--- src/rtl/tdm_onetofour_demux.sv ---
// Time-division 1-to-4 demultiplexer: rebuilds four parallel lanes from a slot-serial stream.
// Optional framing-error counter on ERRC is enabled by defining TDM_DEMUX_ERRCNT_EN.
module tdm_onetofour_demux #(
   parameter int unsigned W = 1
) (
   input  logic           clk,
   input  logic           rst,
   input  logic           E,
   input  logic [W-1:0]   D,
   input  logic           F,
   output logic [4*W-1:0] Y,
   output logic           V,
   output logic [1:0]     S,
   output logic           L,
   output logic           ERR,
   output logic [7:0]     ERRC
);

   localparam logic [0:0] HUNT = 1'b0;
   localparam logic [0:0] LOCK = 1'b1;

   logic [0:0]     state_q, state_d;
   logic [1:0]     slot_q, slot_d;
   logic [W-1:0]   sh0_q, sh0_d, sh1_q, sh1_d, sh2_q, sh2_d;
   logic [4*W-1:0] y_q, y_d;
   logic           v_q, v_d;
   logic           err_q, err_d;

   always_comb begin
      state_d = state_q;
      slot_d  = slot_q;
      sh0_d   = sh0_q;
      sh1_d   = sh1_q;
      sh2_d   = sh2_q;
      y_d     = y_q;
      v_d     = 1'b0;
      err_d   = 1'b0;
      if (E) begin
         if (state_q == HUNT) begin
            slot_d = 2'd0;
            if (F) begin
               sh0_d   = D;
               slot_d  = 2'd1;
               state_d = LOCK;
            end
         end else if (slot_q == 2'd0) begin
            if (F) begin
               sh0_d  = D;
               slot_d = 2'd1;
            end else begin
               // Missing sync: lose lock, Y keeps the last good frame.
               err_d   = 1'b1;
               slot_d  = 2'd0;
               state_d = HUNT;
            end
         end else if (F) begin
            // Early sync: drop the partial frame and restart at slot 0 with this sample.
            err_d  = 1'b1;
            sh0_d  = D;
            slot_d = 2'd1;
         end else begin
            case (slot_q)
               2'd1: begin
                  sh1_d  = D;
                  slot_d = 2'd2;
               end
               2'd2: begin
                  sh2_d  = D;
                  slot_d = 2'd3;
               end
               default: begin
                  y_d    = {D, sh2_q, sh1_q, sh0_q};
                  v_d    = 1'b1;
                  slot_d = 2'd0;
               end
            endcase
         end
      end
   end

   always_ff @(posedge clk) begin
      if (rst) begin
         state_q <= HUNT;
         slot_q  <= 2'd0;
         sh0_q   <= '0;
         sh1_q   <= '0;
         sh2_q   <= '0;
         y_q     <= '0;
         v_q     <= 1'b0;
         err_q   <= 1'b0;
      end else begin
         state_q <= state_d;
         slot_q  <= slot_d;
         sh0_q   <= sh0_d;
         sh1_q   <= sh1_d;
         sh2_q   <= sh2_d;
         y_q     <= y_d;
         v_q     <= v_d;
         err_q   <= err_d;
      end
   end

`ifdef TDM_DEMUX_ERRCNT_EN
   logic [7:0] errc_q;

   // Saturating count, incremented on the same edge that raises ERR.
   always_ff @(posedge clk) begin
      if (rst) begin
         errc_q <= 8'd0;
      end else if (err_d && (errc_q != 8'hFF)) begin
         errc_q <= errc_q + 8'd1;
      end
   end

   assign ERRC = errc_q;
`else
   assign ERRC = 8'd0;
`endif

   assign Y   = y_q;
   assign V   = v_q;
   assign S   = slot_q;
   assign L   = (state_q == LOCK);
   assign ERR = err_q;

endmodule

--- config.mk ---
export PLATFORM = ihp-sg13g2
export DESIGN_NAME = tdm_onetofour_demux
export DESIGN_NICKNAME = d
export VERILOG_FILES = /design/src/rtl/tdm_onetofour_demux.sv
export SDC_FILE = /design/constraint.sdc
export NUM_CORES = 1
export LEC_CHECK = 0
export ABC_AREA = 1
export BUFFER_PORTS_ARGS = -buffer_cell sg13g2_buf_2
export CELL_PAD_IN_SITES_DETAIL_PLACEMENT = 1
export CELL_PAD_IN_SITES_GLOBAL_PLACEMENT = 1
export CORE_AREA = 18 18 81 84
export CTS_BUF_LIST = sg13g2_buf_4
export CTS_CLUSTER_SIZE = 7
export DETAILED_ROUTE_END_ITERATION = 16
export DIE_AREA = 0 0 99 102
export PLACE_DENSITY = 0.65
export SYNTH_ARGS = -nofsm -noshare
export SYNTH_HDL_FRONTEND = slang
export SYNTH_SLANG_ARGS = --single-unit
export TNS_END_PERCENT = 30
--- constraint.sdc ---
create_clock -name clk -period 1 [get_ports clk]
set_input_delay 0.15 -clock clk [delete_from_list [all_inputs] [get_ports clk]]
set_output_delay 0.15 -clock clk [all_outputs]
set_load 0.1 [all_outputs]
==> results of run 1 <==
==> cells in the final DEF, fill, tap and decap left out, drive strengths merged <==
cell    netlist  layout
tiehi         1      12
inv           9      10
a21oi         4       4
xor2          1       1
nor3          1       1
nor2          4       4
dfrbpq       12      12
nor2b         8       8
nand2        17      17
nand2b        5       5
tielo         1       8
o21ai         2       2
buf           8      17
xnor2         1       1
nand3         6       6
==> flip-flops by register name, summed over array words and instances (netlist names) <==
name,cells
L,1
sh2_q,1
S,2
Y,4
sh0_q,1
sh1_q,1
ERR,1
V,1
==> report_power, final <==
group	total (mW)	switching, mW	internal [mW]
sequential	0.662	0.00372	0.658
clock	0.220	0.106	0.114
combinational	0.122	0.104	0.0181
total	1.00	0.214	0.790
==> cell type report <==
class                           count  area (um2)  area share, %
Multi-Input combinational cell     49         428           30.8
Tie cell                           20         145           10.4
Clock buffer                        3        43.5           3.13
Sequential cell                    12         593           42.7
Clock inverter                      1        5.44          0.392
Timing Repair Buffer               14         125           9.01
Inverter                            9        49.0           3.52
==> kinds of logic (layout without fill, tap and decap cells) <==
logic type             Yosys count  in the layout  synth area share (%)
AND/OR/NAND/NOR                 41             41                  30.3
buffers and inverters           17             27                  9.41
flip-flops                      12             12                  51.7
AO/OA/AOI/OAI                    6              6                  4.78
other                            2             20                  1.28
XOR/XNOR                         2              2                  2.55
==> metal layers <==
metal | part of all wire [%] | up-vias
Metal5 | 0 | -
Metal4 | 0 | 0
Metal3 | 44 | 0
Metal2 | 56 | 194
Metal1 | - | 283
==> worst max-delay path by stage <==
stage	endpoint	from	depth (start not counted)	slack (ns)
finish	sh2_q	L	6	0.15
global route	sh2_q	L	6	0.07
CTS	sh2_q	L	6	0.14
detailed placement	sh2_q	E	7	0.11
global placement	sh2_q	E	7	0.14
floorplan	Y[0]	L	5	0.08
==> critical path, stage by stage, from the launching register on <==
cell and delay, ns:
dfrbpq_2 0.20, nand2_2 0.07, nor2b_2 0.14, buf_1 0.13
nand2_1 0.05, nand2_1 0.04, nor2b_1 0.09
==> per-stage QoR <==
| step | worst slack [ns] | instances |
|---|---|---|
| after floorplan | 0.0803 | 98 |
| after global placement | 0.144 | 104 |
| after detailed placement | 0.113 | 104 |
| after CTS | 0.144 | 108 |
| after global routing | 0.0664 | 108 |
| final | 0.155 | 108 |
==> flow_summary.ini, run 1 <==
[status]
status = completed

[place]
placed_area_mm2 = 0.00134
post-dp-hpwl_um = 1620
io_buffers = 13
gp_congestion = 0.487

[drt]
routedLengthmetal2_um = 1090
vias_per_cell = 4.42
first_pass_iters = 3
wl_metal3_um = 863
dr.first_iter.drc_count = 38
detail-route-antenna-nets = 0
drc = 0
num_vias = 477
metal4_wirelength_um = 0
routedWlPerCell_um = 18.0
wl_um = 1950

[worst_setup_path]
cp_max_fo = 8
ff2ff_path_depth = 6
crit_type = reg2reg
worstReg2RegStart = L
end_kind = register
r2r_slack_ns = 0.15
required_ns = 1.05
arrival_ns = 0.90
cp-start-kind = register
worstReg2RegEnd = sh2_q

[grt]
antenna_found_initial = 0
grtUsageTotal_pct = 2.94
grtUsagemetal4_pct = 0
grt_overflow_total = 0
grt_pass1_vias = 551
grt_max_degree = 9
grt_use_metal2_pct = 7.05
grt.busiest_layer = Metal2
grt_use_metal3_pct = 4.91
grt_pass1_wl_um = 3180

[sta]
hold_slack_ns = 0.138
slew_headroom_pct = 91.4
tightest_slew_ns = 0.215
fmax_mhz = 1180
drv_fanout = 0
period_needed_ns = 0.845
finClkSkew_ns = 0.00178
period_share_pct = 84.5
hold_violations = 0
rsz0062_at_grt = no
tns_ns = 0
slew_violations = 0
finalSetupViolCount = 0

[final_layout]
antenna_cells = 0
drive_gt1_share_pct = 20.4
final_util_pct = 34.7
nFillCells = 312
finalInstanceArea_mm2 = 0.00139
layout.nets = 114
syn_to_final_growth_pct = 22.2

[floorplan]
dieArea_mm2 = 0.0101
die_w_um = 99
start_util_pct = 28.4
die_h_um = 102
taps = 0
rows = 17
pin_count = 22
core_area_mm2 = 0.00401

[clocking]
ctsHoldBuffers = 0
cts_buffer_depth = 2
cts_max_level = 1
postCtsSetupRepairBufs = 0
cts_inserted_buffers = 3
cts_tree = built
cts_root_buf = buf_4
postCtsResizedCells = 0
clk_pin_slew_ns = 0.05
clk_latency_ns = 0.17
cts_sinks = 12

[yosys]
ys_warn_count = 1
synth-seq-cells = 12
synth_top_area_cell = dfrbpq_1
seq_area_frac_synth_pct = 51.7
synth.top_cells.by_area = dfrbpq_1 (52%), nand2_1 (9.6%), nor2b_1 (5.6%)
synthesis.area_mm2 = 0.00114
synth_top_area_share_pct = 51.7
synth_cells = 80
ys.flop_type = dfrbpq_1
yosysUniqueCellTypes = 17
synthTopCellsByCount = nand2_1 (15), dfrbpq_1 (12), inv_1 (9), buf_1 (8), nor2b_1 (7)
yosysMostFrequentCell = nand2_1
syn_area_per_cell_um2 = 14.2

[worst_hold_path]
min_path_type = in2reg
holdPathEnd = L
hp-start = rst
min_path_cells = 2

[power_and_ir_drop]
ir_worst_vdd_v = 0.00394
p_per_area_mw_per_mm2 = 722
p_leak_nw = 158
power.total_mw = 1.00

[job]
maxCapViolations = 0
No activity file was read; power rests on OpenSTA's default activity.
==> inputs of run 2 (changes only) <==
==> constraint.sdc (replaced) <==
create_clock -name clk -period 0.8 [get_ports clk]
set_input_delay 0.12 -clock clk [delete_from_list [all_inputs] [get_ports clk]]
set_output_delay 0.12 -clock clk [all_outputs]
set_load 0.1 [all_outputs]
==> flow_summary.ini, run 2 (same netlist as run 1, synthesis figures left out) <==
[status]
status = completed

[sta]
hold_slack_ns = 0.104
finalSetupViolCount = 0
finClkSkew_ns = 0.00148
slew_headroom_pct = 91.5
period_share_pct = 97.4
rsz0062_at_grt = yes
fmax_mhz = 1280
drv_fanout = 0
period_needed_ns = 0.779
tightest_slew_ns = 0.214
hold_violations = 0
slew_violations = 0
tns_ns = 0

[drt]
vias_per_cell = 4.35
num_vias = 518
metal4_wirelength_um = 32
wl_um = 2200
routedWlPerCell_um = 18.5
drc = 0
routedLengthmetal2_um = 1280
first_pass_iters = 4
detail-route-antenna-nets = 0
dr.first_iter.drc_count = 18
wl_metal3_um = 880

[job]
maxCapViolations = 0

[power_and_ir_drop]
p_leak_nw = 150
power.total_mw = 1.27
ir_worst_vdd_v = 0.00523
p_per_area_mw_per_mm2 = 856

[final_layout]
largest_reg_flops = 4
ff_latch_area_um2 = 593
layout_common_cells = buf_2 (14), nand2_1 (13), tiehi (12)
final_util_pct = 37.0
syn_to_final_growth_pct = 30.3
antenna_cells = 0
layout_commonest_cell = buf_2
multiInputGateArea_um2 = 439
layout.nets = 125
nFillCells = 313
drive_gt1_share_pct = 21.8

[worst_setup_path]
r2r_slack_ns = 0.02
crit_type = reg2reg
required_ns = 0.87
arrival_ns = 0.85
end_kind = register
cp_max_fo = 6
cp-start-kind = register

[grt]
grt_overflow_total = 0
grt_pass1_vias = 598
grt_pass1_wl_um = 3640
antenna_found_initial = 0
grt_max_degree = 8
grtUsageTotal_pct = 3.41

[clocking]
cts_max_level = 1
ctsHoldBuffers = 0
clk_pin_slew_ns = 0.05
cts_tree = built
cts_root_buf = buf_4
clk_latency_ns = 0.17
cts_inserted_buffers = 3
cts_buffer_depth = 2
cts_sinks = 12

[place]
post-dp-hpwl_um = 1690
gp_congestion = 0.474
io_buffers = 13

[floorplan]
pin_count = 22
die_h_um = 102
start_util_pct = 28.4
dieArea_mm2 = 0.0101
rows = 17
taps = 0
core_area_mm2 = 0.00401
die_w_um = 99

[worst_hold_path]
min_path_type = in2reg
run 2: cell count changes in the layout (fill, tap and decap cells not counted), sizes merged:
| cell | before | now |
|---|---|---|
| buf | 17 | 28 |
run 2: metal layers:
metal	track usage (%)	up-vias	share of wire (%)
Metal1	-	304	-
Metal2	8.98	204	58
Metal3	5.05	10	40
Metal4	0	0	1.5
Metal5	0	-	0
run 2: path summary, 6_finish.rpt:
| check | from | end | cells after the start |
|---|---|---|---|
| worst min register to register | sh0_q | sh0_q | 2 |
| worst min-delay path | rst | L | 2 |
| worst max register to register | L | sh1_q | 6 |
| worst max-delay path | L | sh1_q | 6 |
run 2: layout make-up:
cell class	count	share of cell area [%]
clock buffer	3	2.94
clock inverter	1	0.367
inverter	9	3.30
multi-input combinational	49	29.6
sequential	12	40.0
tie	20	9.79
timing repair buffer	25	14.0
run 2: what timing repair did:
item	4_1_cts	5_1_grt
pin swaps	1	1
setup buffers	4	2
gates resized for setup	1	3
endpoints found under the setup margin	6	8
run 2: per-stage QoR:
stage,instance area (um2),cells,worst slack (ns)
after global routing,1480,119,-0.0711
after detailed placement,1380,109,-0.00828
final,1480,119,0.0209
after floorplan,1270,98,-0.116
after global placement,1380,109,0.0366
after CTS,1460,117,-0.00120
run 2: worst max-delay path: stages (launching register included):
cell      delay (ns)
dfrbpq_2        0.21
nand2_2         0.06
nor2b_2         0.11
buf_2           0.12
nand3_1         0.09
nand2_1         0.05
nor2b_1         0.03
run 2: report_power, final:
group | switching (mW) | internal [mW] | total [mW]
clock network | 0.141 | 0.142 | 0.283
logic | 0.133 | 0.0264 | 0.159
registers | 0.00478 | 0.822 | 0.827
==> inputs of run 3 (changes only) <==
--- a/config.mk
+++ b/config.mk
@@ -10,7 +10,6 @@
 export CELL_PAD_IN_SITES_DETAIL_PLACEMENT = 1
 export CELL_PAD_IN_SITES_GLOBAL_PLACEMENT = 1
 export CORE_AREA = 18 18 81 84
-export CTS_BUF_LIST = sg13g2_buf_4
 export CTS_CLUSTER_SIZE = 7
 export DETAILED_ROUTE_END_ITERATION = 16
 export DIE_AREA = 0 0 99 102
==> flow_summary.ini, run 3 (same netlist as run 1, synthesis figures left out) <==
[drt]
metal4_wirelength_um = 16
drc = 0
dr.first_iter.drc_count = 22
vias_per_cell = 4.50
num_vias = 526
detail-route-antenna-nets = 0
routedLengthmetal2_um = 1200
wl_metal3_um = 910
routedWlPerCell_um = 18.2
first_pass_iters = 4
wl_um = 2130

[worst_setup_path]
r2r_slack_ns = 0.009
required_ns = 0.88
crit_type = reg2reg
cpMaxStageDelayCell = dfrbpq_2
cp-start-kind = register
worstReg2RegStart = L
path_cells = nand2_2, nor2b_2, buf_2, nand3_1, nand2_1, nor2b_1
cp_slowest_stage_delay_ns = 0.22
ff2ff_path_depth = 6
end_kind = register
cp_max_fo = 6
cp_top_family = simple AND/OR/NAND/NOR gates
arrival_ns = 0.87
path_buf_inv = 1
worstReg2RegEnd = sh1_q

[floorplan]
dieArea_mm2 = 0.0101
taps = 0
die_h_um = 102
start_util_pct = 28.4
core_area_mm2 = 0.00401
pin_count = 22
rows = 17
die_w_um = 99

[clocking]
clk_pin_slew_ns = 0.08
cts_tree = built
cts_inserted_buffers = 3
cts_max_level = 1
cts_buffer_depth = 2
clk_latency_ns = 0.17
cts_sinks = 12
cts_root_buf = buf_2

[sta]
tightest_slew_ns = 0.214
period_needed_ns = 0.791
finClkSkew_ns = 0.00627
slew_violations = 0
tns_ns = 0
rsz0062_at_grt = yes
finalWorstSetupSlack_ns = 0.00930
hold_slack_ns = 0.0982
hold_violations = 0
finalSetupViolCount = 0
period_share_pct = 98.8
slew_headroom_pct = 91.4
fmax_mhz = 1260
drv_fanout = 0

[final_layout]
syn_to_final_growth_pct = 27.8
layout_commonest_cell = buf_2
fin_cells = 117
drive_gt1_share_pct = 22.2
largest_reg_flops = 4
layout_common_cells = buf_2 (17), nand2_1 (13), tiehi (12)
layout.nets = 123
antenna_cells = 0

[job]
maxCapViolations = 0

[grt]
grt_pass1_vias = 592
grt_overflow_total = 0
grt_pass1_wl_um = 3520
grtUsageTotal_pct = 3.30
grtUsagemetal4_pct = 0
grt_use_metal2_pct = 8.18
grt_use_metal3_pct = 5.28
grt_max_degree = 8
antenna_found_initial = 0
grt.busiest_layer = Metal2

[status]
status = completed

[place]
dp_slack_ns = -0.00828
dpl.cell_count = 109
post-dp-hpwl_um = 1690
io_buffers = 13
gp_congestion = 0.474

[worst_hold_path]
min_path_cells = 2
hp-start = rst
holdPathEnd = L
min_path_type = in2reg

[power_and_ir_drop]
ir_worst_vdd_v = 0.00790
p_per_area_mw_per_mm2 = 827
power.total_mw = 1.20
p_leak_nw = 151
## run 3: cell count changes in the layout (fill, tap and decap cells not counted), sizes merged
cell,delta
buf,-1
inv,-1
## run 3: final cells by class
class,count,area (um2)
sequential,12,593
multi-input combinational,49,439
inverter,9,49.0
timing repair buffer,23,192
tie,20,145
fill,316,2560
clock buffer,4,34.5
## run 3: worst max path at each step
stage / from / end / slack (ns) / cells past startpoint
global placement: F / Y[1] / 0.04 / 7
detailed placement: F / sh1_q / -0.008 / 7
finish: L / sh1_q / 0.009 / 6
global route: L / sh1_q / -0.07 / 6
floorplan: L / Y[0] / -0.12 / 5
CTS: L / Y[3] / -0.01 / 5
## run 3: repair_timing
item | in CTS | in global routing
setup endpoints to repair | 6 | 7
hold buffers | 0 | 0
setup buffers | 2 | 2
pin swaps | 0 | 0
resized for setup | 1 | 3
## run 3: stage by stage
stage               util [%]  instance area, um2
detailed placement      34.3                1380
global placement        34.3                1380
global route            36.2                1450
finish                  36.2                1450
CTS                     35.6                1430
floorplan                  -                1270
## run 3: layer usage
layer | up-vias | share of wire, %
Metal1 | 302 | -
Metal4 | 0 | 0.75
Metal2 | 214 | 56
Metal3 | 10 | 43
Metal5 | - | 0
## run 3: power by group
part	internal [mW]	switching, mW
registers	0.816	0.00498
logic	0.0261	0.133
clock network	0.0893	0.132
total	0.931	0.270
